### src/rtl/ws2812_frame_ctrl.sv
// Purpose: frame sequencer feeding 24-bit GRB pixels MSB-first, one bit per handshake, into a WS2812 code driver.
// Latency: first bit is offered 2 cycles after start_in; frame_done_out pulses RESET_CYCLES cycles after the drain ends.
// Backpressure: each bit is held on code_out until drv_ready_in; pixel_ready_out is high only while waiting for a pixel.
module ws2812_frame_ctrl #(
  parameter int LED_NUM      = 4,
  parameter int LED_CNT_W    = 8,
  parameter int RESET_CYCLES = 16,
  parameter int RST_CNT_W    = 16
) (
  input  logic        clk_in,
  input  logic        rst_n_in,
  input  logic        start_in,
  input  logic [23:0] pixel_data_in,
  input  logic        pixel_valid_in,
  output logic        pixel_ready_out,
  output logic        code_out,
  output logic        code_valid_out,
  input  logic        drv_ready_in,
  output logic        busy_out,
  output logic        frame_done_out
);

  typedef enum logic [2:0] {
    S_IDLE,
    S_LOAD,
    S_SEND,
    S_DRAIN,
    S_LATCH
  } state_t;

  localparam logic [LED_CNT_W-1:0] LED_LAST = LED_CNT_W'(LED_NUM - 1);
  localparam logic [RST_CNT_W-1:0] RST_LAST = RST_CNT_W'(RESET_CYCLES - 1);

  state_t               state_q, state_d;
  logic [23:0]          shift_q, shift_d;
  logic [4:0]           bit_cnt_q, bit_cnt_d;
  logic [LED_CNT_W-1:0] led_cnt_q, led_cnt_d;
  logic [RST_CNT_W-1:0] rst_cnt_q, rst_cnt_d;

  // State and datapath registers; reset aborts any frame in progress.
  always_ff @(posedge clk_in or negedge rst_n_in) begin
    if (!rst_n_in) begin
      state_q   <= S_IDLE;
      shift_q   <= '0;
      bit_cnt_q <= '0;
      led_cnt_q <= '0;
      rst_cnt_q <= '0;
    end else begin
      state_q   <= state_d;
      shift_q   <= shift_d;
      bit_cnt_q <= bit_cnt_d;
      led_cnt_q <= led_cnt_d;
      rst_cnt_q <= rst_cnt_d;
    end
  end

  // Next-state and counter updates; inputs only ever steer the next state.
  always_comb begin
    state_d   = state_q;
    shift_d   = shift_q;
    bit_cnt_d = bit_cnt_q;
    led_cnt_d = led_cnt_q;
    rst_cnt_d = rst_cnt_q;
    case (state_q)
      S_IDLE: begin
        if (start_in) begin
          led_cnt_d = '0;
          state_d   = S_LOAD;
        end
      end
      S_LOAD: begin
        if (pixel_valid_in) begin
          shift_d   = pixel_data_in;
          bit_cnt_d = '0;
          state_d   = S_SEND;
        end
      end
      S_SEND: begin
        // code_valid_out is constantly high here, so drv_ready_in alone marks a handshake.
        if (drv_ready_in) begin
          shift_d   = {shift_q[22:0], 1'b0};
          bit_cnt_d = bit_cnt_q + 5'd1;
          if (bit_cnt_q == 5'd23) begin
            if (led_cnt_q == LED_LAST) begin
              state_d = S_DRAIN;
            end else begin
              led_cnt_d = led_cnt_q + LED_CNT_W'(1);
              state_d   = S_LOAD;
            end
          end
        end
      end
      S_DRAIN: begin
        // Ready returning high means the last bit's low phase has completed.
        if (drv_ready_in) begin
          rst_cnt_d = '0;
          state_d   = S_LATCH;
        end
      end
      S_LATCH: begin
        rst_cnt_d = rst_cnt_q + RST_CNT_W'(1);
        if (rst_cnt_q == RST_LAST) begin
          state_d = S_IDLE;
        end
      end
      default: begin
        state_d = S_IDLE;
      end
    endcase
  end

  // Outputs decoded purely from registers; no input-to-output path.
  always_comb begin
    pixel_ready_out = (state_q == S_LOAD);
    code_valid_out  = (state_q == S_SEND);
    code_out        = shift_q[23];
    busy_out        = (state_q != S_IDLE);
    frame_done_out  = (state_q == S_LATCH) && (rst_cnt_q == RST_LAST);
  end

endmodule

### config.mk
export PLATFORM = ihp-sg13g2
export DESIGN_NAME = ws2812_frame_ctrl
export DESIGN_NICKNAME = d
export VERILOG_FILES = /design/src/rtl/ws2812_frame_ctrl.sv
export SDC_FILE = /design/constraint.sdc
export NUM_CORES = 1
export LEC_CHECK = 0
export BUFFER_PORTS_ARGS = -buffer_cell sg13g2_buf_1
export CORE_MARGIN = 20
export CORE_UTILIZATION = 63
export CTS_BUF_LIST = sg13g2_buf_4 sg13g2_buf_8 sg13g2_buf_16
export CTS_CLUSTER_DIAMETER = 30
export DETAILED_ROUTE_END_ITERATION = 10
export GPL_ROUTABILITY_DRIVEN = 0
export PLACE_DENSITY = 0.85
export SYNTH_ARGS = -nofsm -noshare
export SYNTH_HDL_FRONTEND = slang
export SYNTH_SLANG_ARGS = --single-unit
### constraint.sdc
create_clock -name clk_in -period 2.9 [get_ports clk_in]
set_input_delay 0.435 -clock clk_in [delete_from_list [all_inputs] [get_ports clk_in]]
set_output_delay 0.435 -clock clk_in [all_outputs]
set_load 0.005 [all_outputs]
==> results_dict.tcl, run 1 <==
set metrics [dict create \
    status "completed" \
    die_x_um 133.4 \
    slowest_stage "nand4_1" \
    ys_seq_elements 56 \
    worst_path_largest_cell_delay_ns 0.41 \
    relSlewSlack 0.8233 \
    tritoncts.num_buffers 9 \
    avgRoutedWirePerCell_um 25.62 \
    core_area_um2 8448 \
    ys_warn_count 1 \
    ctsResizeCount 0 \
    finalHoldViolCount 0 \
    ys_top_cells_by_count "dfrbpq_1 (56), mux2_1 (55), nor2_1 (20)" \
    period_minus_slack_ns 1.893 \
    yosys-mux-area-fraction 0.1887 \
    power_frac_seq 0.771 \
    tritoncts "built" \
    path_cells "nand4_1 -> nor3_2 -> nor2b_1 -> buf_1" \
    dp_slack_ns 1.119 \
    vias 2325 \
    path_class "flop to output pin" \
    synth_top_area_frac 0.4989 \
    fin_cells 348 \
    whs_ns 0.3164 \
    swShare 0.1315 \
    total_power_mw 1.324 \
    cts_sinks 56 \
    critPathBufInv 1 \
    area_delta_synth_final_pct 6.665 \
    viasPerCell 6.681 \
    synth_comb_area_leader "simple AND/OR/NAND/NOR gates" \
    finalSetupTns_ns 0 \
    ys_seq_area_frac 0.4989 \
    syn_area_per_cell_um2 18.21 \
    cts_root_buffer "buf_4" \
    grt_usage 0.07143 \
    overflow 0 \
    synth_compound_area_frac 0.07092 \
    drc 0 \
    dpl-instance-area_um2 5735 \
    first_global_vias 2349 \
    tightest_slew_ns 0.4431 \
    max_freq_ghz 0.5283 \
    synth_cell_types 30 \
    drtIter0Drc 183 \
    insertion_delay_ns 0.23 \
    dp.cells 339 \
    start_kind "flop" \
    cts_hold_buffers 0 \
    worstPathArrival_ns 1.46 \
    drv_fanout 0 \
    rsz0062_at_grt "no" \
    dp_hpwl_um 6823 \
    p_leak_nw 191.6 \
    chipHeight_um 133.4 \
    synth_fp_nets 331 \
    hp-class "flop to flop" \
    cts.clk_slew.worst_paths_ns 0.05 \
    finalInstanceArea_um2 5866 \
    ys.flop_type "dfrbpq_1" \
    dieArea_um2 17800 \
    p_per_area_nw_per_um2 225.7 \
    num_rows 24 \
    start_util 0.6510 \
    setup.worst_path.end_class "output pin" \
    final.period_utilization 0.6527 \
    finalWirelength_um 8917 \
    grt_max_degree 9 \
    grt_antenna_before_repair 0 \
    ioPinCount 34 \
    drt_pass1_iterations 4 \
    cp.required_ns 2.47 \
    synth_top_area_cell "dfrbpq_1" \
    switchingPower_mw 0.1741 \
    ir_drop_uv 4275 \
    netlist_area_um2 5499 \
    max_cap_violations 0 \
    io_buffers 33 \
    drive_above_1_share 0.04310 \
    grt_pass1_wl_um 14550 \
    post-synth-top-count-cell "dfrbpq_1" \
    fin_util 0.6944 \
    clkPwrFrac 0.205 \
    crit_path_max_fanout 7 \
    cts_setup_buffers 0 \
    h-tree-depth 3 \
    synth.area.top_cells "dfrbpq_1 (50%), mux2_1 (18%), nand4_1 (3.4%)" \
    antenna_cells 0 \
    fill_cells 389 \
    cts.path.max_buffers 2 \
    setup_violations 0 \
    tapCellCount 0 \
    intPower_mw 1.150 \
    maxSlewViolCount 0 \
    skew_ns 0.005627 \
    synthCells 302 \
    synthSimpleGateAreaFrac 0.1963 \
    nets 379 \
    fin_ws_ns 1.007 \
    p_comb_frac 0.024 \
    critPathTopFamily "simple AND/OR/NAND/NOR gates" \
    drtAntennaViolNets 0 \
    synth-xor-area-share 0.002639 \
]
## flip-flops by register name, indices dropped and copies added (netlist names)
signal and flops:
shift_q 24, bit_cnt_q 5, led_cnt_q 8, rst_cnt_q 16, state_q 3
## cell families after synthesis
kind of cell / Yosys count
AOI/OAI and AO/OA: 40
and+or+nand+nor: 116
buffers and inverters: 32
DFF: 56
xor gates and xnor gates: 1
muxes: 57
## worst paths after layout
check | start | end | slack, ns | cells after the start
setup / recovery | rst_cnt_q[0]$_DFFE_PN0P_ | frame_done_out | 1.01 | 4
hold / removal | shift_q[0]$_DFFE_PN0P_ | shift_q[0]$_DFFE_PN0P_ | 0.32 | 2
setup reg to reg | state_q[1]$_DFFE_PN0P_ | shift_q[1]$_DFFE_PN0P_ | 1.22 | 6
hold reg to reg | shift_q[0]$_DFFE_PN0P_ | shift_q[0]$_DFFE_PN0P_ | 0.32 | 2
max in group asynchronous | rst_n_in | rst_cnt_q[11]$_DFFE_PN0P_ | 1.62 | 4
min in group asynchronous | rst_n_in | shift_q[23]$_DFFE_PN0P_ | 0.50 | 1
## worst register-to-register path: cells and delay by family, from the launching register on
family | cells | stage delay, ns
muxes | 1 | 0.21
DFF | 1 | 0.24
buffers and inverters | 3 | 0.68
AOI/OAI and AO/OA | 1 | 0.27
and+or+nand+nor | 1 | 0.17
## power by group through the flow
stage | Sequential [mW] | Combinational [mW] | Clock (mW)
after floorplan | 1.04 | 0.00906 | 0
after global placement | 1.04 | 0.0310 | 0
after detailed placement | 1.04 | 0.0320 | 0
after CTS | 1.02 | 0.0323 | 0.279
after global routing | 1.02 | 0.0354 | 0.301
final | 1.02 | 0.0317 | 0.272
## cell usage in the layout (no fill, tap or decap), drive strengths merged, types with 7 or more instances in the layout
master and count:
a21oi 13, buf 60, nor2 21, nand4 17
nand3 13, o21ai 19, dfrbpq 56, nor4 13
nand2 18, inv 18, nor3 9, mux2 57
and2 7
## layout make-up
class	instances	area [um^2]	area share
Inverter	18	99.79	0.01701
Clock buffer	9	130.6	0.02227
Timing Repair Buffer	51	370.1	0.06310
Sequential cell	56	2743	0.4677
Multi-Input combinational cell	214	2522	0.4299
## routing by layer
metal,GRT usage,up-vias,wire length [um],share of wire
Metal5,0,-,0,0
Metal4,0,0,204,0.023
Metal3,0.1058,44,3818,0.43
Metal2,0.1912,1058,4894,0.55
Metal1,-,1223,-,-
(Power assumes the default switching activity.)
==> inputs of run 2 (changes only) <==
--- a/config.mk
+++ b/config.mk
@@ -7,12 +7,12 @@
 export LEC_CHECK = 0
 export BUFFER_PORTS_ARGS = -buffer_cell sg13g2_buf_1
 export CORE_MARGIN = 20
-export CORE_UTILIZATION = 63
+export CORE_UTILIZATION = 59
 export CTS_BUF_LIST = sg13g2_buf_4 sg13g2_buf_8 sg13g2_buf_16
 export CTS_CLUSTER_DIAMETER = 30
 export DETAILED_ROUTE_END_ITERATION = 10
 export GPL_ROUTABILITY_DRIVEN = 0
-export PLACE_DENSITY = 0.85
+export PLACE_DENSITY = 0.8
 export SYNTH_ARGS = -nofsm -noshare
 export SYNTH_HDL_FRONTEND = slang
 export SYNTH_SLANG_ARGS = --single-unit
==> constraint.sdc (replaced) <==
create_clock -name clk_in -period 1.8 [get_ports clk_in]
set_input_delay 0.27 -clock clk_in [delete_from_list [all_inputs] [get_ports clk_in]]
set_output_delay 0.27 -clock clk_in [all_outputs]
set_load 0.005 [all_outputs]
==> run 2 against run 1 <==
Compared with the run above:
- cell count grew 4.0%
- clock power grew 58%
- sequential cell count is the same
- largest cell class unchanged
- global-route usage shrank 0.23 points
- critical endpoint unchanged
- largest power group unchanged
- non-clock buffer count grew 14
- critical path depth grew 1
==> results_dict.tcl, run 2 (same netlist as run 1, synthesis figures left out) <==
set metrics [dict create \
    status "completed" \
    max_freq_ghz 0.6619 \
    relSlewSlack 0.8466 \
    dp_hpwl_um 6825 \
    tapCellCount 0 \
    finalInstanceArea_um2 5977 \
    cts_sinks 56 \
    path_class "flop to output pin" \
    core_area_um2 8709 \
    route.metal4.wl_um 228 \
    cts.path.max_buffers 2 \
    tritoncts "built" \
    max_cap_violations 0 \
    tightest_slew_ns 0.3847 \
    critPathTopFamily "simple AND/OR/NAND/NOR gates" \
    vias 2351 \
    maxSlewViolCount 0 \
    p_per_area_nw_per_um2 356.3 \
    cts_setup_buffers 0 \
    drtAntennaViolNets 0 \
    finalSetupTns_ns 0 \
    crit_top_cell "buf_1" \
    die_x_um 136.5 \
    final_common_cell "buf_1" \
    seqCellArea_um2 2743 \
    chipHeight_um 136.5 \
    start_util 0.6315 \
    grt_usage 0.06913 \
    cts_hold_buffers 0 \
    reg_top3 "shift_q (24), rst_cnt_q (16), led_cnt_q (8)" \
    power_frac_seq 0.773 \
    finalHoldViolCount 0 \
    top_register "shift_q" \
    ir_drop_uv 4333 \
    h-tree-depth 3 \
    switchingPower_mw 0.2747 \
    critPathBufInv 2 \
    dp.cells 351 \
    cts.clk_slew.worst_paths_ns 0.05 \
    p_leak_nw 197.4 \
    num_rows 24 \
    avgRoutedWirePerCell_um 24.77 \
    slowest_stage "nor3_2" \
    crit_path_max_fanout 7 \
    antenna_cells 0 \
    setup.worst_path.end_class "output pin" \
    final_cell_mix "buf_1 (63), dfrbpq_1 (56), mux2_1 (55)" \
    drtIter0Drc 189 \
    cts_root_buffer "buf_4" \
    ctsResizeCount 0 \
    tritoncts.num_buffers 9 \
    finalWirelength_um 8968 \
    dieArea_um2 18640 \
    fill_cells 417 \
    dpl-instance-area_um2 5824 \
    rsz0062_at_grt "no" \
    drt_pass1_iterations 4 \
    wl_metal2_um 4651 \
    largest_reg_flops 24 \
    hp-class "primary input to flop" \
    swShare 0.1290 \
    grt_antenna_before_repair 0 \
    grt_pass1_wl_um 14510 \
    overflow 0 \
    first_global_vias 2403 \
    fin_cells 362 \
    hp-start "pixel_data_in[0]" \
    ioPinCount 34 \
    setup_violations 0 \
    p_comb_frac 0.025 \
    whs_ns 0.2159 \
    startpoint "state_q[1]$_DFFE_PN0P_" \
    start_kind "flop" \
    final.period_utilization 0.8394 \
    wl_metal3_um 4063 \
    drc 0 \
    skew_ns 0.003547 \
    drive_above_1_share 0.04696 \
    worst_path_largest_cell_delay_ns 0.25 \
    period_minus_slack_ns 1.511 \
    drv_fanout 0 \
    insertion_delay_ns 0.23 \
    r2r_start "state_q[0]$_DFFE_PN0P_" \
    nets 393 \
    intPower_mw 1.855 \
    worstPathArrival_ns 1.24 \
    clkPwrFrac 0.202 \
    cp.required_ns 1.53 \
    grt_max_degree 9 \
    area_delta_synth_final_pct 8.677 \
    io_buffers 33 \
    viasPerCell 6.494 \
    multi_input_area_um2 2522 \
    path_cells "buf_1 -> nand2b_1 -> nor3_2 -> nor2b_1 -> buf_1" \
]
==> run 2: cell types whose count changed in the layout (fill, tap and decap cells not counted) <==
| cell | previous run | this run |
|---|---|---|
| buf_2 | 0 | 1 |
| buf_1 | 51 | 63 |
| buf_4 | 9 | 10 |
==> run 2: tightest hold or removal path, delay by kind of cell <==
| family | cells | cell delay [ns] |
|---|---|---|
| buffers and inverters | 1 | 0.06 |
| AND/OR/NAND/NOR | 1 | 0.05 |
| AO/OA/AOI/OAI | 1 | 0.04 |
==> run 2: worst paths after layout <==
check	to	slack, ns	cells after the start
max	frame_done_out	0.29	5
min	shift_q[0]$_DFFE_PN0P_	0.22	3
max reg2reg	shift_q[20]$_DFFE_PN0P_	0.38	5
min reg2reg	shift_q[0]$_DFFE_PN0P_	0.31	2
max in group asynchronous	rst_cnt_q[14]$_DFFE_PN0P_	1.04	3
min in group asynchronous	led_cnt_q[2]$_DFFE_PN0P_	0.32	1
==> run 2: metrics by stage <==
step           utilization  setup WS (ns)  total power [mW]
2_1_floorplan            -         0.7012             1.684
3_3_place_gp        0.6688         0.3613             1.721
3_5_place_dp        0.6688         0.3609             1.722
4_1_cts             0.6838        0.08219             2.142
5_1_grt             0.6863         0.1107             2.183
6_report            0.6863         0.2891             2.129
==> run 2: power groups by stage <==
stage          Combinational, mW  Sequential [mW]  Clock, mW
6_report                  0.0531             1.65      0.431
5_1_grt                   0.0592             1.64      0.481
4_1_cts                   0.0541             1.64      0.443
3_5_place_dp              0.0537             1.67          0
3_3_place_gp              0.0525             1.67          0
2_1_floorplan             0.0146             1.67          0
==> run 2: cell type report <==
cell class,count,share of cell area
clock buffer,9,0.02186
inverter,18,0.01670
multi-input combinational,214,0.4220
sequential,56,0.4590
timing repair buffer,65,0.08045
==> run 2: metal layers <==
layer,global-route usage,vias to the layer above,part of all wire
Metal1,-,1246,-
Metal2,0.1741,1046,0.52
Metal3,0.1098,57,0.45
Metal4,0,2,0.025
Metal5,0,-,0.0028
==> inputs of run 3 (changes only) <==
--- a/config.mk
+++ b/config.mk
@@ -7,12 +7,12 @@
 export LEC_CHECK = 0
 export BUFFER_PORTS_ARGS = -buffer_cell sg13g2_buf_1
 export CORE_MARGIN = 20
-export CORE_UTILIZATION = 59
+export CORE_UTILIZATION = 53
 export CTS_BUF_LIST = sg13g2_buf_4 sg13g2_buf_8 sg13g2_buf_16
 export CTS_CLUSTER_DIAMETER = 30
 export DETAILED_ROUTE_END_ITERATION = 10
 export GPL_ROUTABILITY_DRIVEN = 0
-export PLACE_DENSITY = 0.8
+export PLACE_DENSITY = 0.76
 export SYNTH_ARGS = -nofsm -noshare
 export SYNTH_HDL_FRONTEND = slang
 export SYNTH_SLANG_ARGS = --single-unit
==> constraint.sdc (replaced) <==
create_clock -name clk_in -period 1.3 [get_ports clk_in]
set_input_delay 0.195 -clock clk_in [delete_from_list [all_inputs] [get_ports clk_in]]
set_output_delay 0.195 -clock clk_in [all_outputs]
set_load 0.005 [all_outputs]
==> run 3 against run 2 <==
Compared with the run above:
- register-to-register slack got worse by 0.28 ns
- clock-buffer cell count did not move
- cell area up 2.6%
- core utilization is 7.0 points lower
- first-iteration DRC count decreased by 29%
- sequential share of layout area shrank 1.2 points
- power up 39%
- worst setup slack worse by 0.19 ns
- non-clock buffer count increased by 10
- cell count rose by 2.8%
- largest power group unchanged
==> results_dict.tcl, run 3 (same netlist as run 1, synthesis figures left out) <==
set metrics [dict create \
    final_common_cell "buf_1" \
    finalSetupTns_ns 0 \
    viasPerCell 6.425 \
    h-tree-depth 3 \
    r2r_start "state_q[0]$_DFFE_PN0P_" \
    finalWirelength_um 9426 \
    wl_metal3_um 3868 \
    hp-start "pixel_data_in[0]" \
    cts_sinks 56 \
    io_buffers 33 \
    cts_root_buffer "buf_4" \
    start_util 0.5525 \
    grt_antenna_before_repair 0 \
    status "completed" \
    ir_drop_uv 3495 \
    min_path_cells 3 \
    final_cell_mix "buf_1 (65), dfrbpq_1 (56), mux2_1 (55)" \
    top_register "shift_q" \
    skew_ns 0.004612 \
    whs_endpoint "shift_q[0]$_DFFE_PN0P_" \
    finalHoldViolCount 0 \
    fill_cells 507 \
    period_minus_slack_ns 1.202 \
    cts.path.max_buffers 2 \
    chipHeight_um 141.9 \
    die_x_um 141.9 \
    nets 403 \
    max_cap_violations 0 \
    tritoncts.num_buffers 9 \
    ioPinCount 34 \
    rrSetupSlack_ns 0.1 \
    tightest_slew_ns 0.3295 \
    vias 2390 \
    rsz0062_at_grt "no" \
    setup_violations 0 \
    largest_reg_flops 24 \
    crit_path_max_fanout 8 \
    grt_usage 0.06574 \
    maxSlewViolCount 0 \
    tritoncts "built" \
    route.metal4.wl_um 283 \
    worstPathArrival_ns 1.32 \
    r2r_cells 4 \
    dieArea_um2 20130 \
    grt_max_degree 9 \
    drtAntennaViolNets 0 \
    start_kind "flop" \
    dp_hpwl_um 7320 \
    drc 0 \
    fin_ws_ns 0.09788 \
    overflow 0 \
    path_class "flop to flop" \
    num_rows 26 \
    r2r_end "shift_q[7]$_DFFE_PN0P_" \
    insertion_delay_ns 0.24 \
    grt_pass1_wl_um 14930 \
    setup.worst_path.end_class "flop" \
    max_freq_ghz 0.8319 \
    drv_fanout 0 \
    avgRoutedWirePerCell_um 25.34 \
    reg_top3 "shift_q (24), rst_cnt_q (16), led_cnt_q (8)" \
    drive_above_1_share 0.07796 \
    drtIter0Drc 134 \
    cp.required_ns 1.42 \
    p_leak_nw 268.7 \
    final.period_utilization 0.9247 \
    core_area_um2 9954 \
    tapCellCount 0 \
    cts.clk_slew.worst_paths_ns 0.05 \
    hp-class "primary input to flop" \
    wl_metal2_um 5273 \
    dp_slack_ns 0.05909 \
    relSlewSlack 0.8686 \
    antenna_cells 0 \
    drt_pass1_iterations 4 \
    first_global_vias 2446 \
    area_delta_synth_final_pct 11.48 \
    p_per_area_nw_per_um2 481.7 \
]
## run 3: cell count changes in the layout (fill, tap and decap cells not counted), sizes merged
| cell | before | now |
|---|---|---|
| buf | 74 | 84 |
## run 3: metrics by stage
step / hold slack (ns) / utilization / power (mW) / instance area (um^2) / cells
5_1_grt: 0.1598 / 0.6159 / 3.037 / 6131 / 372
3_5_place_dp: 0.3090 / 0.5973 / 2.387 / 5946 / 360
4_1_cts: 0.1626 / 0.6119 / 2.976 / 6091 / 371
2_1_floorplan: 0.2764 / - / 2.332 / 5499 / 302
6_report: 0.1791 / 0.6159 / 2.953 / 6131 / 372
3_3_place_gp: 0.2980 / 0.5973 / 2.386 / 5946 / 360
## run 3: worst max-delay path: stages (launching register included)
cell and delay, ns:
dfrbpq_1 0.25, nand3b_1 0.13, a21oi_1 0.30, buf_4 0.23, mux2_1 0.17
## run 3: per-layer routing
| layer | vias up | track usage | share of wire |
|---|---|---|---|
| Metal3 | 54 | 0.09477 | 0.41 |
| Metal1 | 1275 | - | - |
| Metal5 | - | 0 | 0 |
| Metal2 | 1061 | 0.1788 | 0.56 |
| Metal4 | 0 | 0 | 0.030 |
## run 3: cell type report
type	instances	area (um^2)	share of cell area
multi-input combinational	214	2553	0.4164
timing repair buffer	75	604.2	0.09855
inverter	18	99.79	0.01628
sequential	56	2743	0.4475
clock buffer	9	130.6	0.02131
## run 3: worst max-delay path by stage
stage | startpoint | to | slack (ns) | cells past startpoint
after global placement | pixel_valid_in | shift_q[2]$_DFFE_PN0P_ | 0.13 | 5
after global routing | rst_cnt_q[7]$_DFFE_PN0P_ | frame_done_out | 0.008 | 4
final | state_q[0]$_DFFE_PN0P_ | shift_q[7]$_DFFE_PN0P_ | 0.1 | 4
after CTS | state_q[2]$_DFFE_PN0P_ | code_valid_out | 0.009 | 4
after detailed placement | pixel_valid_in | shift_q[14]$_DFFE_PN0P_ | 0.06 | 5
after floorplan | bit_cnt_q[0]$_DFFE_PN0P_ | led_cnt_q[7]$_DFFE_PN0P_ | 0.20 | 5
## run 3: power breakdown
part | switching (mW) | total [mW] | internal (mW)
logic | 0.0402 | 0.0768 | 0.0365
registers | 0 | 2.28 | 2.28
clock network | 0.342 | 0.598 | 0.255
total | 0.382 | 2.95 | 2.57
## run 3: what timing repair did
item | 4_1_cts | 5_1_grt
setup buffers | 2 | 1
endpoints found under the setup margin | 1 | 4
cloned | 0 | 0
pin swaps | 2 | 2
resized for setup | 0 | 5
hold buffers | 0 | 0
